**src/rtl/rx_core_demux_if.sv**
```systemverilog
// rx_core_demux_if: bundle of the wide ADC input stream, the three 128-bit
// channel output streams, the channel enable mask and the beat counter.
//   adc_tvalid/adc_tdata[255:0]/adc_tready  wide input stream
//   chan_enable[2:0]                        channel enable mask (bit0 = ch1)
//   chN_tvalid/chN_tdata[127:0]/chN_tready  per-channel output streams
//   beat_count[CNT_WIDTH-1:0]               accepted input beat counter
// slave: the demux side; master: the environment driving it.
interface rx_core_demux_if #(
    parameter int unsigned CNT_WIDTH = 32
);
    logic                 adc_tvalid;
    logic [255:0]         adc_tdata;
    logic                 adc_tready;
    logic [2:0]           chan_enable;
    logic                 ch1_tvalid;
    logic                 ch2_tvalid;
    logic                 ch3_tvalid;
    logic [127:0]         ch1_tdata;
    logic [127:0]         ch2_tdata;
    logic [127:0]         ch3_tdata;
    logic                 ch1_tready;
    logic                 ch2_tready;
    logic                 ch3_tready;
    logic [CNT_WIDTH-1:0] beat_count;

    modport slave (
        input  adc_tvalid, adc_tdata, chan_enable,
        input  ch1_tready, ch2_tready, ch3_tready,
        output adc_tready,
        output ch1_tvalid, ch2_tvalid, ch3_tvalid,
        output ch1_tdata, ch2_tdata, ch3_tdata,
        output beat_count
    );

    modport master (
        output adc_tvalid, adc_tdata, chan_enable,
        output ch1_tready, ch2_tready, ch3_tready,
        input  adc_tready,
        input  ch1_tvalid, ch2_tvalid, ch3_tvalid,
        input  ch1_tdata, ch2_tdata, ch3_tdata,
        input  beat_count
    );
endinterface

```
**src/rtl/rx_core_demux.sv**
```systemverilog
// rx_core_demux: splits each accepted 256-bit ADC beat into two 128-bit
// halves (low first) and routes each half to one enabled channel, chosen
// round-robin among channels 1..3.
//   clk  rising-edge clock
//   rst  asynchronous active-high reset
//   bus  rx_core_demux_if.slave (input stream, channel streams, enables,
//        beat counter)
module rx_core_demux #(
    parameter int unsigned CNT_WIDTH = 32
) (
    input  logic            clk,
    input  logic            rst,
    rx_core_demux_if.slave  bus
);
    localparam logic [1:0] EMPTY = 2'd0;
    localparam logic [1:0] LOW   = 2'd1;
    localparam logic [1:0] HIGH  = 2'd2;

    logic [1:0]           state;
    logic [1:0]           rr;
    logic [1:0]           dest;
    logic [1:0]           rr_next;
    logic [255:0]         hold;
    logic [CNT_WIDTH-1:0] count;
    logic                 run;
    logic                 dest_ready;
    logic                 accept;

    // First enabled channel searching cyclically from start; fallback when
    // nothing is enabled.
    function automatic logic [1:0] pick(input logic [1:0] start,
                                        input logic [2:0] en,
                                        input logic [1:0] fallback);
        logic [1:0] c;
        logic       found;
        pick  = fallback;
        found = 1'b0;
        c     = start;
        for (int unsigned i = 0; i < 3; i++) begin
            if (!found && en[c - 2'd1]) begin
                pick  = c;
                found = 1'b1;
            end
            c = (c == 2'd3) ? 2'd1 : c + 2'd1;
        end
    endfunction

    always_comb begin
        dest_ready = 1'b0;
        case (dest)
            2'd1:    dest_ready = bus.ch1_tready;
            2'd2:    dest_ready = bus.ch2_tready;
            2'd3:    dest_ready = bus.ch3_tready;
            default: dest_ready = 1'b0;
        endcase
    end

    assign rr_next = (dest == 2'd3) ? 2'd1 : dest + 2'd1;

    // run holds ready low until the first edge after reset is released.
    assign bus.adc_tready = run && (bus.chan_enable != 3'b000) &&
                            ((state == EMPTY) || ((state == HIGH) && dest_ready));
    assign accept = bus.adc_tvalid && bus.adc_tready;

    always_ff @(posedge clk or posedge rst) begin
        if (rst) begin
            state <= EMPTY;
            rr    <= 2'd1;
            dest  <= 2'd1;
            hold  <= '0;
            count <= '0;
            run   <= 1'b0;
        end else begin
            run <= 1'b1;
            if (accept) begin
                hold  <= bus.adc_tdata;
                count <= count + 1'b1;
            end
            case (state)
                EMPTY: begin
                    if (accept) begin
                        state <= LOW;
                        dest  <= pick(rr, bus.chan_enable, dest);
                    end
                end
                LOW: begin
                    if (dest_ready) begin
                        state <= HIGH;
                        rr    <= rr_next;
                        // Keeps the low half's channel if nothing is enabled.
                        dest  <= pick(rr_next, bus.chan_enable, dest);
                    end
                end
                HIGH: begin
                    if (dest_ready) begin
                        rr <= rr_next;
                        if (accept) begin
                            state <= LOW;
                            dest  <= pick(rr_next, bus.chan_enable, dest);
                        end else begin
                            state <= EMPTY;
                        end
                    end
                end
                default: state <= EMPTY;
            endcase
        end
    end

    logic [127:0] half;
    assign half = (state == HIGH) ? hold[255:128] : hold[127:0];

    assign bus.ch1_tvalid = (state != EMPTY) && (dest == 2'd1);
    assign bus.ch2_tvalid = (state != EMPTY) && (dest == 2'd2);
    assign bus.ch3_tvalid = (state != EMPTY) && (dest == 2'd3);
    assign bus.ch1_tdata  = half;
    assign bus.ch2_tdata  = half;
    assign bus.ch3_tdata  = half;
    assign bus.beat_count = count;
endmodule

```
**src/flat_wrapper.sv**
```systemverilog
// flat-port wrapper written by rule: the top's interface ports become plain ports
module rx_core_demux_flat 
#(
    parameter int unsigned CNT_WIDTH = 32
)
  (clk, rst, bus_adc_tvalid, bus_adc_tdata, bus_chan_enable, bus_ch1_tready, bus_ch2_tready, bus_ch3_tready, bus_adc_tready, bus_ch1_tvalid, bus_ch2_tvalid, bus_ch3_tvalid, bus_ch1_tdata, bus_ch2_tdata, bus_ch3_tdata, bus_beat_count);
  rx_core_demux_if #(.CNT_WIDTH(CNT_WIDTH)) bus_i ();
  input  logic clk;
  input  logic rst;
  input wire logic [$bits(bus_i.adc_tvalid)-1:0] bus_adc_tvalid;
  input wire logic [$bits(bus_i.adc_tdata)-1:0] bus_adc_tdata;
  input wire logic [$bits(bus_i.chan_enable)-1:0] bus_chan_enable;
  input wire logic [$bits(bus_i.ch1_tready)-1:0] bus_ch1_tready;
  input wire logic [$bits(bus_i.ch2_tready)-1:0] bus_ch2_tready;
  input wire logic [$bits(bus_i.ch3_tready)-1:0] bus_ch3_tready;
  output wire logic [$bits(bus_i.adc_tready)-1:0] bus_adc_tready;
  output wire logic [$bits(bus_i.ch1_tvalid)-1:0] bus_ch1_tvalid;
  output wire logic [$bits(bus_i.ch2_tvalid)-1:0] bus_ch2_tvalid;
  output wire logic [$bits(bus_i.ch3_tvalid)-1:0] bus_ch3_tvalid;
  output wire logic [$bits(bus_i.ch1_tdata)-1:0] bus_ch1_tdata;
  output wire logic [$bits(bus_i.ch2_tdata)-1:0] bus_ch2_tdata;
  output wire logic [$bits(bus_i.ch3_tdata)-1:0] bus_ch3_tdata;
  output wire logic [$bits(bus_i.beat_count)-1:0] bus_beat_count;
  assign bus_i.adc_tvalid = bus_adc_tvalid;
  assign bus_i.adc_tdata = bus_adc_tdata;
  assign bus_i.chan_enable = bus_chan_enable;
  assign bus_i.ch1_tready = bus_ch1_tready;
  assign bus_i.ch2_tready = bus_ch2_tready;
  assign bus_i.ch3_tready = bus_ch3_tready;
  assign bus_adc_tready = bus_i.adc_tready;
  assign bus_ch1_tvalid = bus_i.ch1_tvalid;
  assign bus_ch2_tvalid = bus_i.ch2_tvalid;
  assign bus_ch3_tvalid = bus_i.ch3_tvalid;
  assign bus_ch1_tdata = bus_i.ch1_tdata;
  assign bus_ch2_tdata = bus_i.ch2_tdata;
  assign bus_ch3_tdata = bus_i.ch3_tdata;
  assign bus_beat_count = bus_i.beat_count;
  rx_core_demux #(.CNT_WIDTH(CNT_WIDTH)) u_core (.clk(clk), .rst(rst), .bus(bus_i));
endmodule
```
**config.mk**
```make
export PLATFORM = ihp-sg13g2
export DESIGN_NAME = rx_core_demux_flat
export DESIGN_NICKNAME = d
export VERILOG_FILES = /design/src/rtl/rx_core_demux_if.sv /design/src/rtl/rx_core_demux.sv /design/src/flat_wrapper.sv
export SDC_FILE = /design/constraint.sdc
export NUM_CORES = 1
export LEC_CHECK = 0
export BUFFER_PORTS_ARGS = -buffer_cell sg13g2_buf_1
export CORE_UTILIZATION = 45
export CTS_BUF_LIST = sg13g2_buf_8
export CTS_CLUSTER_SIZE = 5
export DETAILED_ROUTE_END_ITERATION = 8
export GPL_ROUTABILITY_DRIVEN = 0
export PLACE_DENSITY = 0.9
export SYNTH_ARGS = -nofsm -noshare
export SYNTH_HDL_FRONTEND = slang
export SYNTH_SLANG_ARGS = --single-unit
```
**constraint.sdc**
```tcl
create_clock -name clk -period 6.48 [get_ports clk]
set_clock_uncertainty 0.1 [all_clocks]
set_input_delay 1.296 -clock clk [delete_from_list [all_inputs] [get_ports clk]]
set_output_delay 1.296 -clock clk [all_outputs]
set_load 0.05 [all_outputs]
```
==> metrics, run 1 <==
leakage power=1820 nW; Non-Filler Instances=1,705; via count=10,100; Worst VDD drop=5670 µV; cell family with most CP delay=buffers and inverters; most frequent CP cell=buf_1; RSZ-0062 raised after global routing=no; GRT Total Usage=10.7%; CP Data Arrival Time=2520 ps; Max-Cap Viols=0; Max transition margin=82.6%; Reg2Reg Depth=8; number of tapcells=0; worst setup path class=register to output port; post-synth top area share=56.1%; Netlist Area Pre-Place=0.0258 mm²; Critical path buffers and inverters=6; DRT Wirelength=63,200 µm; Fin Setup TNS=0 ps; Num Clock Sinks=295; CP cell instances=nor2b_1 -> buf_2 -> buf_1 -> buf_1 -> buf_1 -> buf_1 -> mux2_1 -> buf_1; max-fanout violation count=1; Setup crit end kind=output port; Seq cells post-synth=295; Worst Path Required=5080 ps; Pre-antenna DRT Iters=4; design area=0.0307 mm²; part of the cycle the worst path needs=60.4%; Net Count, Synth=1,405; I/O pins=685; FMAX=0.255 GHz; CTS tree=built; share of cells above drive strength 1=5.28%; Worst setup SP type=register; placed inst area=0.0288 mm²; area leader, netlist=dfrbpq_1; core area=0.0559 mm²; FILL cells=2,771; DIE WIDTH=274 µm; Post-CTS Setup Inserts=0; post-synthesis sequential area ratio=56.1%; prevailing post-synth register cell=dfrbpq_1; Crit path largest cell delay=390 ps; Post-DRT Antenna Nets=0; pin count of the biggest net entering global routing=17; min Tclk post-route=3910 ps; CTS HTree Levels=4; worst-case clock buffer depth=3; post-CTS sizing=0; Post-Synthesis Cells=1,140; Crit Path Max Fanout=8; setup violators final=0; vias in the first global route=11,200; critical path depth in cells=8; die area=0.0752 mm²; outcome=complete, but fails checks; Synth area leaders=dfrbpq_1 56%, mux2_1 27%, buf_1 7.5%; port buffer count=684; placed cells=1,624; number of remaining DRC errors=0; hold-fix buffers at CTS=0; hold depth=1; Power Density=328 mW/mm²; max-slew violations=0; first-pass GRT wire length=91,900 µm; Area growth syn-to-layout=19.2%; ant diodes=0; worst slew pin tran=436 ps; latest clock arrival within the worst-skew pair=320 ps; Clock Pin Slew Worst Setup and Hold Paths=30 ps; num rows=62; final hold violations=0; failing checks=max-fanout violations; Initial DRC Count=571; Root Driver=buf_8; vias per inst=5.91; DP HPWL=52,600 µm; Initial Util=46.1%; synth unique cells=35; CTS Buf Count=76; Avg Cell Area, Syn=22.6 µm²; fin nets=1,967; Fin Hold WS=193 ps; Critical Path Slowest Stage Cell=nor2b_1; worst hold path class=register to register; grt total ovfl=0; Yosys warnings=1; initial antenna violation count=0; die height=274 µm; Routed WL per cell=37.1 µm
layout make-up:
class / instances / area (µm²) / area share, %
repair buffers: 797 / 5790 / 18.8
tie cells: 1 / 7.26 / 0.0236
clock buffers: 81 / 1910 / 6.22
inverters: 13 / 72.6 / 0.236
flip-flops and latches: 295 / 14500 / 47.1
multi-input cells: 518 / 8490 / 27.6
cells in the mapped netlist (all sizes together), types with 2 or more instances:
| library cell | n |
|---|---|
| nand4 | 7 |
| mux2 | 389 |
| a221oi | 2 |
| a22oi | 5 |
| and3 | 4 |
| nor4 | 2 |
| and4 | 5 |
| or2 | 5 |
| buf | 313 |
| a21oi | 5 |
| xor2 | 4 |
| nor2 | 7 |
| xnor2 | 29 |
| nor3 | 5 |
| or3 | 2 |
| nor2b | 4 |
| dfrbpq | 295 |
| nand2 | 13 |
| o21ai | 5 |
| nand3 | 14 |
| inv | 13 |
| and2 | 8 |
path summary, 6_finish.rpt:
check,startpoint,endpoint,slack [ps]
hold reg to reg,u_core.bus.beat_count[6],u_core.bus.beat_count[6],190
hold / removal,u_core.bus.beat_count[6],u_core.bus.beat_count[6],190
setup / recovery,u_core.state[1],bus_ch1_tdata[46],2570
setup reg to reg,u_core.dest[0],u_core.hold[57],3810
min in group asynchronous,rst,u_core.hold[146],1170
max in group asynchronous,rst,u_core.hold[107],3600
power breakdown:
part	total [W]	switching, W	internal, W
sequential	0.00391	0.000323	0.00358
clock	0.00144	0.000526	0.000914
combinational	0.00473	0.00349	0.00123
total	0.0101	0.00434	0.00573
per-stage QoR:
stage	worst slack [ps]	util [%]	total power, W
floorplan	2360	-	0.00783
global placement	2900	51.5	0.00854
detailed placement	2880	51.5	0.00863
CTS	2490	54.9	0.0101
global route	2360	54.9	0.0104
finish	2570	54.9	0.0101
registers in the layout, summed over array words and instances (netlist names):
| name | flops |
|---|---|
| u_core.hold | 256 |
| u_core.bus.beat_count | 32 |
| u_core.dest | 2 |
| u_core.rr | 2 |
| u_core.state | 2 |
| u_core.run | 1 |
logic make-up (layout without fill, tap and decap cells):
kind of cell,after synthesis,in the layout,synth area share (%)
other,1,1,0.0282
multiplexers,389,389,27.4
AND/OR/NAND/NOR,78,78,2.94
flip-flops,295,295,56.1
XOR/XNOR,33,33,1.86
buffers and inverters,326,891,10.9
AO/OA/AOI/OAI,18,18,0.725
routing by layer:
layer | wire length (µm) | GRT usage [%] | share of wire [%]
Metal3 | 30300 | 18.1 | 48
Metal5 | 0 | 0 | 0
Metal2 | 31800 | 25.0 | 50
Metal4 | 1150 | 0.277 | 1.8
placed cells by master (no fill, tap or decap):
cell type / instances
nand2b_1: 1
a21o_1: 1
tiehi: 1
nor2_1: 6
mux2_2: 2
a221oi_1: 2
inv_1: 12
a21oi_1: 5
nor3_1: 4
or2_2: 2
nor3_2: 1
nand2_1: 13
buf_2: 1
xor2_1: 4
nor4_1: 2
and3_1: 4
nor2b_1: 4
and4_1: 5
o21ai_1: 5
and2_1: 8
nand4_1: 7
or4_1: 1
nor2_2: 1
inv_2: 1
or3_2: 1
buf_1: 796
mux2_1: 387
a22oi_1: 5
xnor2_1: 29
buf_8: 81
or3_1: 1
or2_1: 3
nand3_1: 14
dfrbpq_1: 295
Note: power is estimated with default switching activity, not from simulation.
==> run 2: changes to the inputs <==
--- a/config.mk
+++ b/config.mk
@@ -6,12 +6,12 @@
 export NUM_CORES = 1
 export LEC_CHECK = 0
 export BUFFER_PORTS_ARGS = -buffer_cell sg13g2_buf_1
-export CORE_UTILIZATION = 45
+export CORE_UTILIZATION = 50
 export CTS_BUF_LIST = sg13g2_buf_8
 export CTS_CLUSTER_SIZE = 5
 export DETAILED_ROUTE_END_ITERATION = 8
 export GPL_ROUTABILITY_DRIVEN = 0
-export PLACE_DENSITY = 0.9
+export PLACE_DENSITY = 0.95
 export SYNTH_ARGS = -nofsm -noshare
 export SYNTH_HDL_FRONTEND = slang
 export SYNTH_SLANG_ARGS = --single-unit
==> constraint.sdc (replaced) <==
create_clock -name clk -period 3.9 [get_ports clk]
set_clock_uncertainty 0.1 [all_clocks]
set_input_delay 0.78 -clock clk [delete_from_list [all_inputs] [get_ports clk]]
set_output_delay 0.78 -clock clk [all_outputs]
set_load 0.05 [all_outputs]
==> metrics, run 2 (synthesis results as in run 1) <==
outcome=complete, but fails checks; failing checks=max-fanout violations; Critical Path Slowest Stage Cell=nor2b_1; Worst Path Required=3020 ps; FMAX=0.349 GHz; Non-Filler Instances=1,708; Reg with most FFs=u_core.hold; routed wl Metal4=1820 µm; port buffer count=684; worst slew pin tran=432 ps; I/O pins=685; die area=0.0686 mm²; leakage power=1500 nW; number of tapcells=0; fin nets=1,970; Fin Setup TNS=0 ps; Pre-antenna DRT Iters=4; Area growth syn-to-layout=19.4%; max-fanout violation count=1; most frequent CP cell=buf_1; Clock Pin Slew Worst Setup and Hold Paths=30 ps; worst slack at placement=1220 ps; post-CTS sizing=0; DIE WIDTH=262 µm; DP HPWL=51,800 µm; core area=0.0505 mm²; number of remaining DRC errors=0; min Tclk post-route=2860 ps; CP cell instances=nor2b_1 -> buf_8 -> buf_1 -> buf_1 -> mux2_1 -> buf_1; worst setup path class=register to output port; Max-Cap Viols=0; Worst VDD drop=9440 µV; max reg flops=256; part of the cycle the worst path needs=73.4%; ant diodes=0; num rows=59; die height=262 µm; DR WL Metal3=29,900 µm; vias per inst=6.00; latest clock arrival within the worst-skew pair=320 ps; worst setup margin=1040 ps; DRT Wirelength=64,400 µm; Hold Startpoint=u_core.bus.beat_count[4]; DRT Metal2 WL=32,700 µm; Crit path largest cell delay=390 ps; Power Density=545 mW/mm²; hold-fix buffers at CTS=0; CP Data Arrival Time=1980 ps; Setup crit end kind=output port; Post-DRT Antenna Nets=0; CTS tree=built; Initial Util=51.0%; via count=10,300; setup violators final=0; FILL cells=2,263; Max Used Layer=Metal4; CTS HTree Levels=4; worst hold path class=register to register; RSZ-0062 raised after global routing=no; CTS Buf Count=76; commonest non-fill, non-tap cell in the layout=buf_1; placed cells=1,627; worst-case clock buffer depth=3; initial antenna violation count=0; Root Driver=buf_8; GRT Total Usage=12.0%; first-pass GRT wire length=93,200 µm; max-slew violations=0; share of cells above drive strength 1=5.56%; Max transition margin=82.8%; Crit Path Max Fanout=8; end-of-flow core utilization=60.9%; design area=0.0308 mm²; Num Clock Sinks=295; Post-CTS Setup Inserts=0; leading cell types in the layout, fill and taps excluded=794 x buf_1, 387 x mux2_1, 295 x dfrbpq_1; pin count of the biggest net entering global routing=17; vias in the first global route=11,000; r2r startpoint=u_core.dest[0]; placed inst area=0.0289 mm²; grt total ovfl=0; Worst setup SP type=register; Initial DRC Count=640; final hold violations=0; crit path from=u_core.state[1]; Routed WL per cell=37.7 µm
run 2: cell types whose count changed in the layout (fill, tap and decap cells not counted):
cell   delta
buf_2     +3
buf_1     -2
buf_4     +1
buf_8     +1
run 2: power breakdown:
group	total [W]	switching (W)	internal, W
clock	0.00240	0.000878	0.00152
combinational	0.00788	0.00582	0.00206
sequential	0.00651	0.000553	0.00595
run 2: layout make-up:
class	count	area (µm²)	area share, %
Multi-Input combinational cell	518	8490	27.6
Sequential cell	295	14500	47.0
Inverter	13	72.6	0.236
Tie cell	1	7.26	0.0236
Clock buffer	81	1910	6.21
Timing Repair Buffer	800	5840	19.0
run 2: final timing paths:
kind	endpoint	slack, ps	depth (start not counted)
setup / recovery	bus_ch1_tdata[83]	1040	6
hold / removal	u_core.bus.beat_count[4]	190	1
setup reg to reg	u_core.hold[20]	1680	7
hold reg to reg	u_core.bus.beat_count[4]	190	1
max in group asynchronous	u_core.hold[165]	2000	6
min in group asynchronous	u_core.hold[173]	660	2
run 2: metrics by stage:
| step | total power [W] | hold WS (ps) |
|---|---|---|
| 2_1_floorplan | 0.0130 | 199 |
| 3_3_place_gp | 0.0142 | 170 |
| 3_5_place_dp | 0.0143 | 179 |
| 4_1_cts | 0.0168 | 188 |
| 5_1_grt | 0.0173 | 199 |
| 6_report | 0.0168 | 186 |
run 2: routing by layer:
layer | up-vias | global-route usage, %
Metal5 | - | 0
Metal4 | 0 | 0.666
Metal1 | 5051 | -
Metal3 | 224 | 19.2
Metal2 | 4981 | 28.9
run 2: worst max-delay path: cells and delay by family, from the launching register on:
| kind | cells | cell delay [ps] |
|---|---|---|
| muxes | 1 | 240 |
| and+or+nand+nor | 1 | 390 |
| buffers and inverters | 4 | 840 |
| DFF | 1 | 200 |
==> run 3: changes to the inputs <==
--- a/config.mk
+++ b/config.mk
@@ -6,12 +6,12 @@
 export NUM_CORES = 1
 export LEC_CHECK = 0
 export BUFFER_PORTS_ARGS = -buffer_cell sg13g2_buf_1
-export CORE_UTILIZATION = 50
+export CORE_UTILIZATION = 45
 export CTS_BUF_LIST = sg13g2_buf_8
 export CTS_CLUSTER_SIZE = 5
 export DETAILED_ROUTE_END_ITERATION = 8
 export GPL_ROUTABILITY_DRIVEN = 0
-export PLACE_DENSITY = 0.95
+export PLACE_DENSITY = 0.9
 export SYNTH_ARGS = -nofsm -noshare
 export SYNTH_HDL_FRONTEND = slang
 export SYNTH_SLANG_ARGS = --single-unit
==> constraint.sdc (replaced) <==
create_clock -name clk -period 2.62 [get_ports clk]
set_clock_uncertainty 0.1 [all_clocks]
set_input_delay 0.524 -clock clk [delete_from_list [all_inputs] [get_ports clk]]
set_output_delay 0.524 -clock clk [all_outputs]
set_load 0.05 [all_outputs]
==> metrics, run 3 (synthesis results as in run 1) <==
Final Total Pwr=0.0260 W; DP HPWL=54,900 µm; CTS Buf Count=76; hold-fix buffers at CTS=0; Power Density=815 mW/mm²; grt total ovfl=0; die area=0.0752 mm²; part of the cycle the worst path needs=91.8%; vias per inst=5.94; placed cells=1,641; Initial DRC Count=564; fin nets=1,984; GRT Total Usage=11.2%; Worst Path Required=2000 ps; Non-Filler Instances=1,722; pin count of the biggest net entering global routing=17; RSZ-0062 raised after global routing=no; worst setup path class=register to output port; vias in the first global route=11,100; r2r setup slk=480 ps; via count=10,200; Post-DRT Antenna Nets=0; Max transition margin=84.9%; Crit Path Max Fanout=8; Pre-antenna DRT Iters=4; number of tapcells=0; setup violators final=0; max reg flops=256; num rows=62; first-pass GRT wire length=95,600 µm; CTS tree=built; Num Clock Sinks=295; worst-case clock buffer depth=3; number of remaining DRC errors=0; min Tclk post-route=2410 ps; final hold violations=0; CTS HTree Levels=4; ant diodes=0; Fin Setup TNS=0 ps; Routed WL per cell=38.6 µm; commonest non-fill, non-tap cell in the layout=buf_1; Area growth syn-to-layout=23.7%; Worst VDD drop=10,900 µV; share of cells above drive strength 1=9.81%; DIE WIDTH=274 µm; max-fanout violation count=1; die height=274 µm; Max Used Layer=Metal4; core area=0.0559 mm²; routed wl Metal4=1620 µm; max-slew violations=0; DR WL Metal3=31,700 µm; CP Data Arrival Time=1780 ps; initial antenna violation count=0; worst slew pin tran=379 ps; Setup crit end kind=output port; DRT Wirelength=66,500 µm; Reg with most FFs=u_core.hold; Clock Pin Slew Worst Setup and Hold Paths=30 ps; failing checks=max-fanout violations; outcome=complete, but fails checks; I/O pins=685; DRT Metal2 WL=33,100 µm; latest clock arrival within the worst-skew pair=320 ps; port buffer count=684; leading cell types in the layout, fill and taps excluded=734 x buf_1, 387 x mux2_1, 295 x dfrbpq_1; FMAX=0.416 GHz; Max-Cap Viols=0; post-CTS sizing=0; Root Driver=buf_8; Initial Util=46.1%; worst hold path class=register to register; leakage power=1780 nW; FILL cells=2,710; Post-CTS Setup Inserts=0; Worst setup SP type=register
-- run 3: cell count changes in the layout (fill, tap and decap cells not counted) --
cell and delta:
buf_8 +59, inv_4 +1, inv_2 -1, buf_2 +13, buf_1 -60, buf_4 +2
-- run 3: final timing paths --
| kind | start | endpoint | cells after the start |
|---|---|---|---|
| max | u_core.state[0] | bus_ch2_tdata[53] | 6 |
| min | u_core.bus.beat_count[6] | u_core.bus.beat_count[6] | 1 |
| max reg2reg | u_core.dest[0] | u_core.hold[111] | 7 |
| min reg2reg | u_core.bus.beat_count[6] | u_core.bus.beat_count[6] | 1 |
| max in group asynchronous | rst | u_core.hold[53] | 5 |
| min in group asynchronous | rst | u_core.hold[235] | 2 |
-- run 3: worst max-delay path, stage by stage (launching register included) --
cell and delay [ps]:
dfrbpq_1 220, nor2b_1 90, buf_2 200, buf_2 200, buf_1 260, mux2_1 270, buf_1 220
-- run 3: report_power, final --
group | total (W) | internal, W | switching (W)
combinational | 0.0127 | 0.00391 | 0.00883
clock | 0.00357 | 0.00226 | 0.00131
sequential | 0.00968 | 0.00886 | 0.000818
total | 0.0260 | 0.0150 | 0.0110
-- run 3: stage by stage --
step | hold slack, ps | util (%) | cell area [µm²] | setup WS (ps)
3_5_place_dp | 183 | 53.6 | 30000 | 250
5_1_grt | 205 | 57.0 | 31900 | 19.7
6_report | 187 | 57.0 | 31900 | 214
3_3_place_gp | 180 | 53.6 | 30000 | 346
4_1_cts | 191 | 57.0 | 31900 | 155
2_1_floorplan | 199 | - | 25800 | 500
-- run 3: metal layers --
metal,vias up,track usage [%]
Metal4,0,0.311
Metal5,-,0
Metal1,5087,-
Metal3,209,18.7
Metal2,4926,26.4
-- run 3: final cells by class --
class,instances,area [µm²],area share (%)
Clock buffer,81,1910,5.99
Multi-Input combinational cell,518,8490,26.6
Tie cell,1,7.26,0.0228
Inverter,13,76.2,0.239
Timing Repair Buffer,814,6940,21.8
Sequential cell,295,14500,45.3
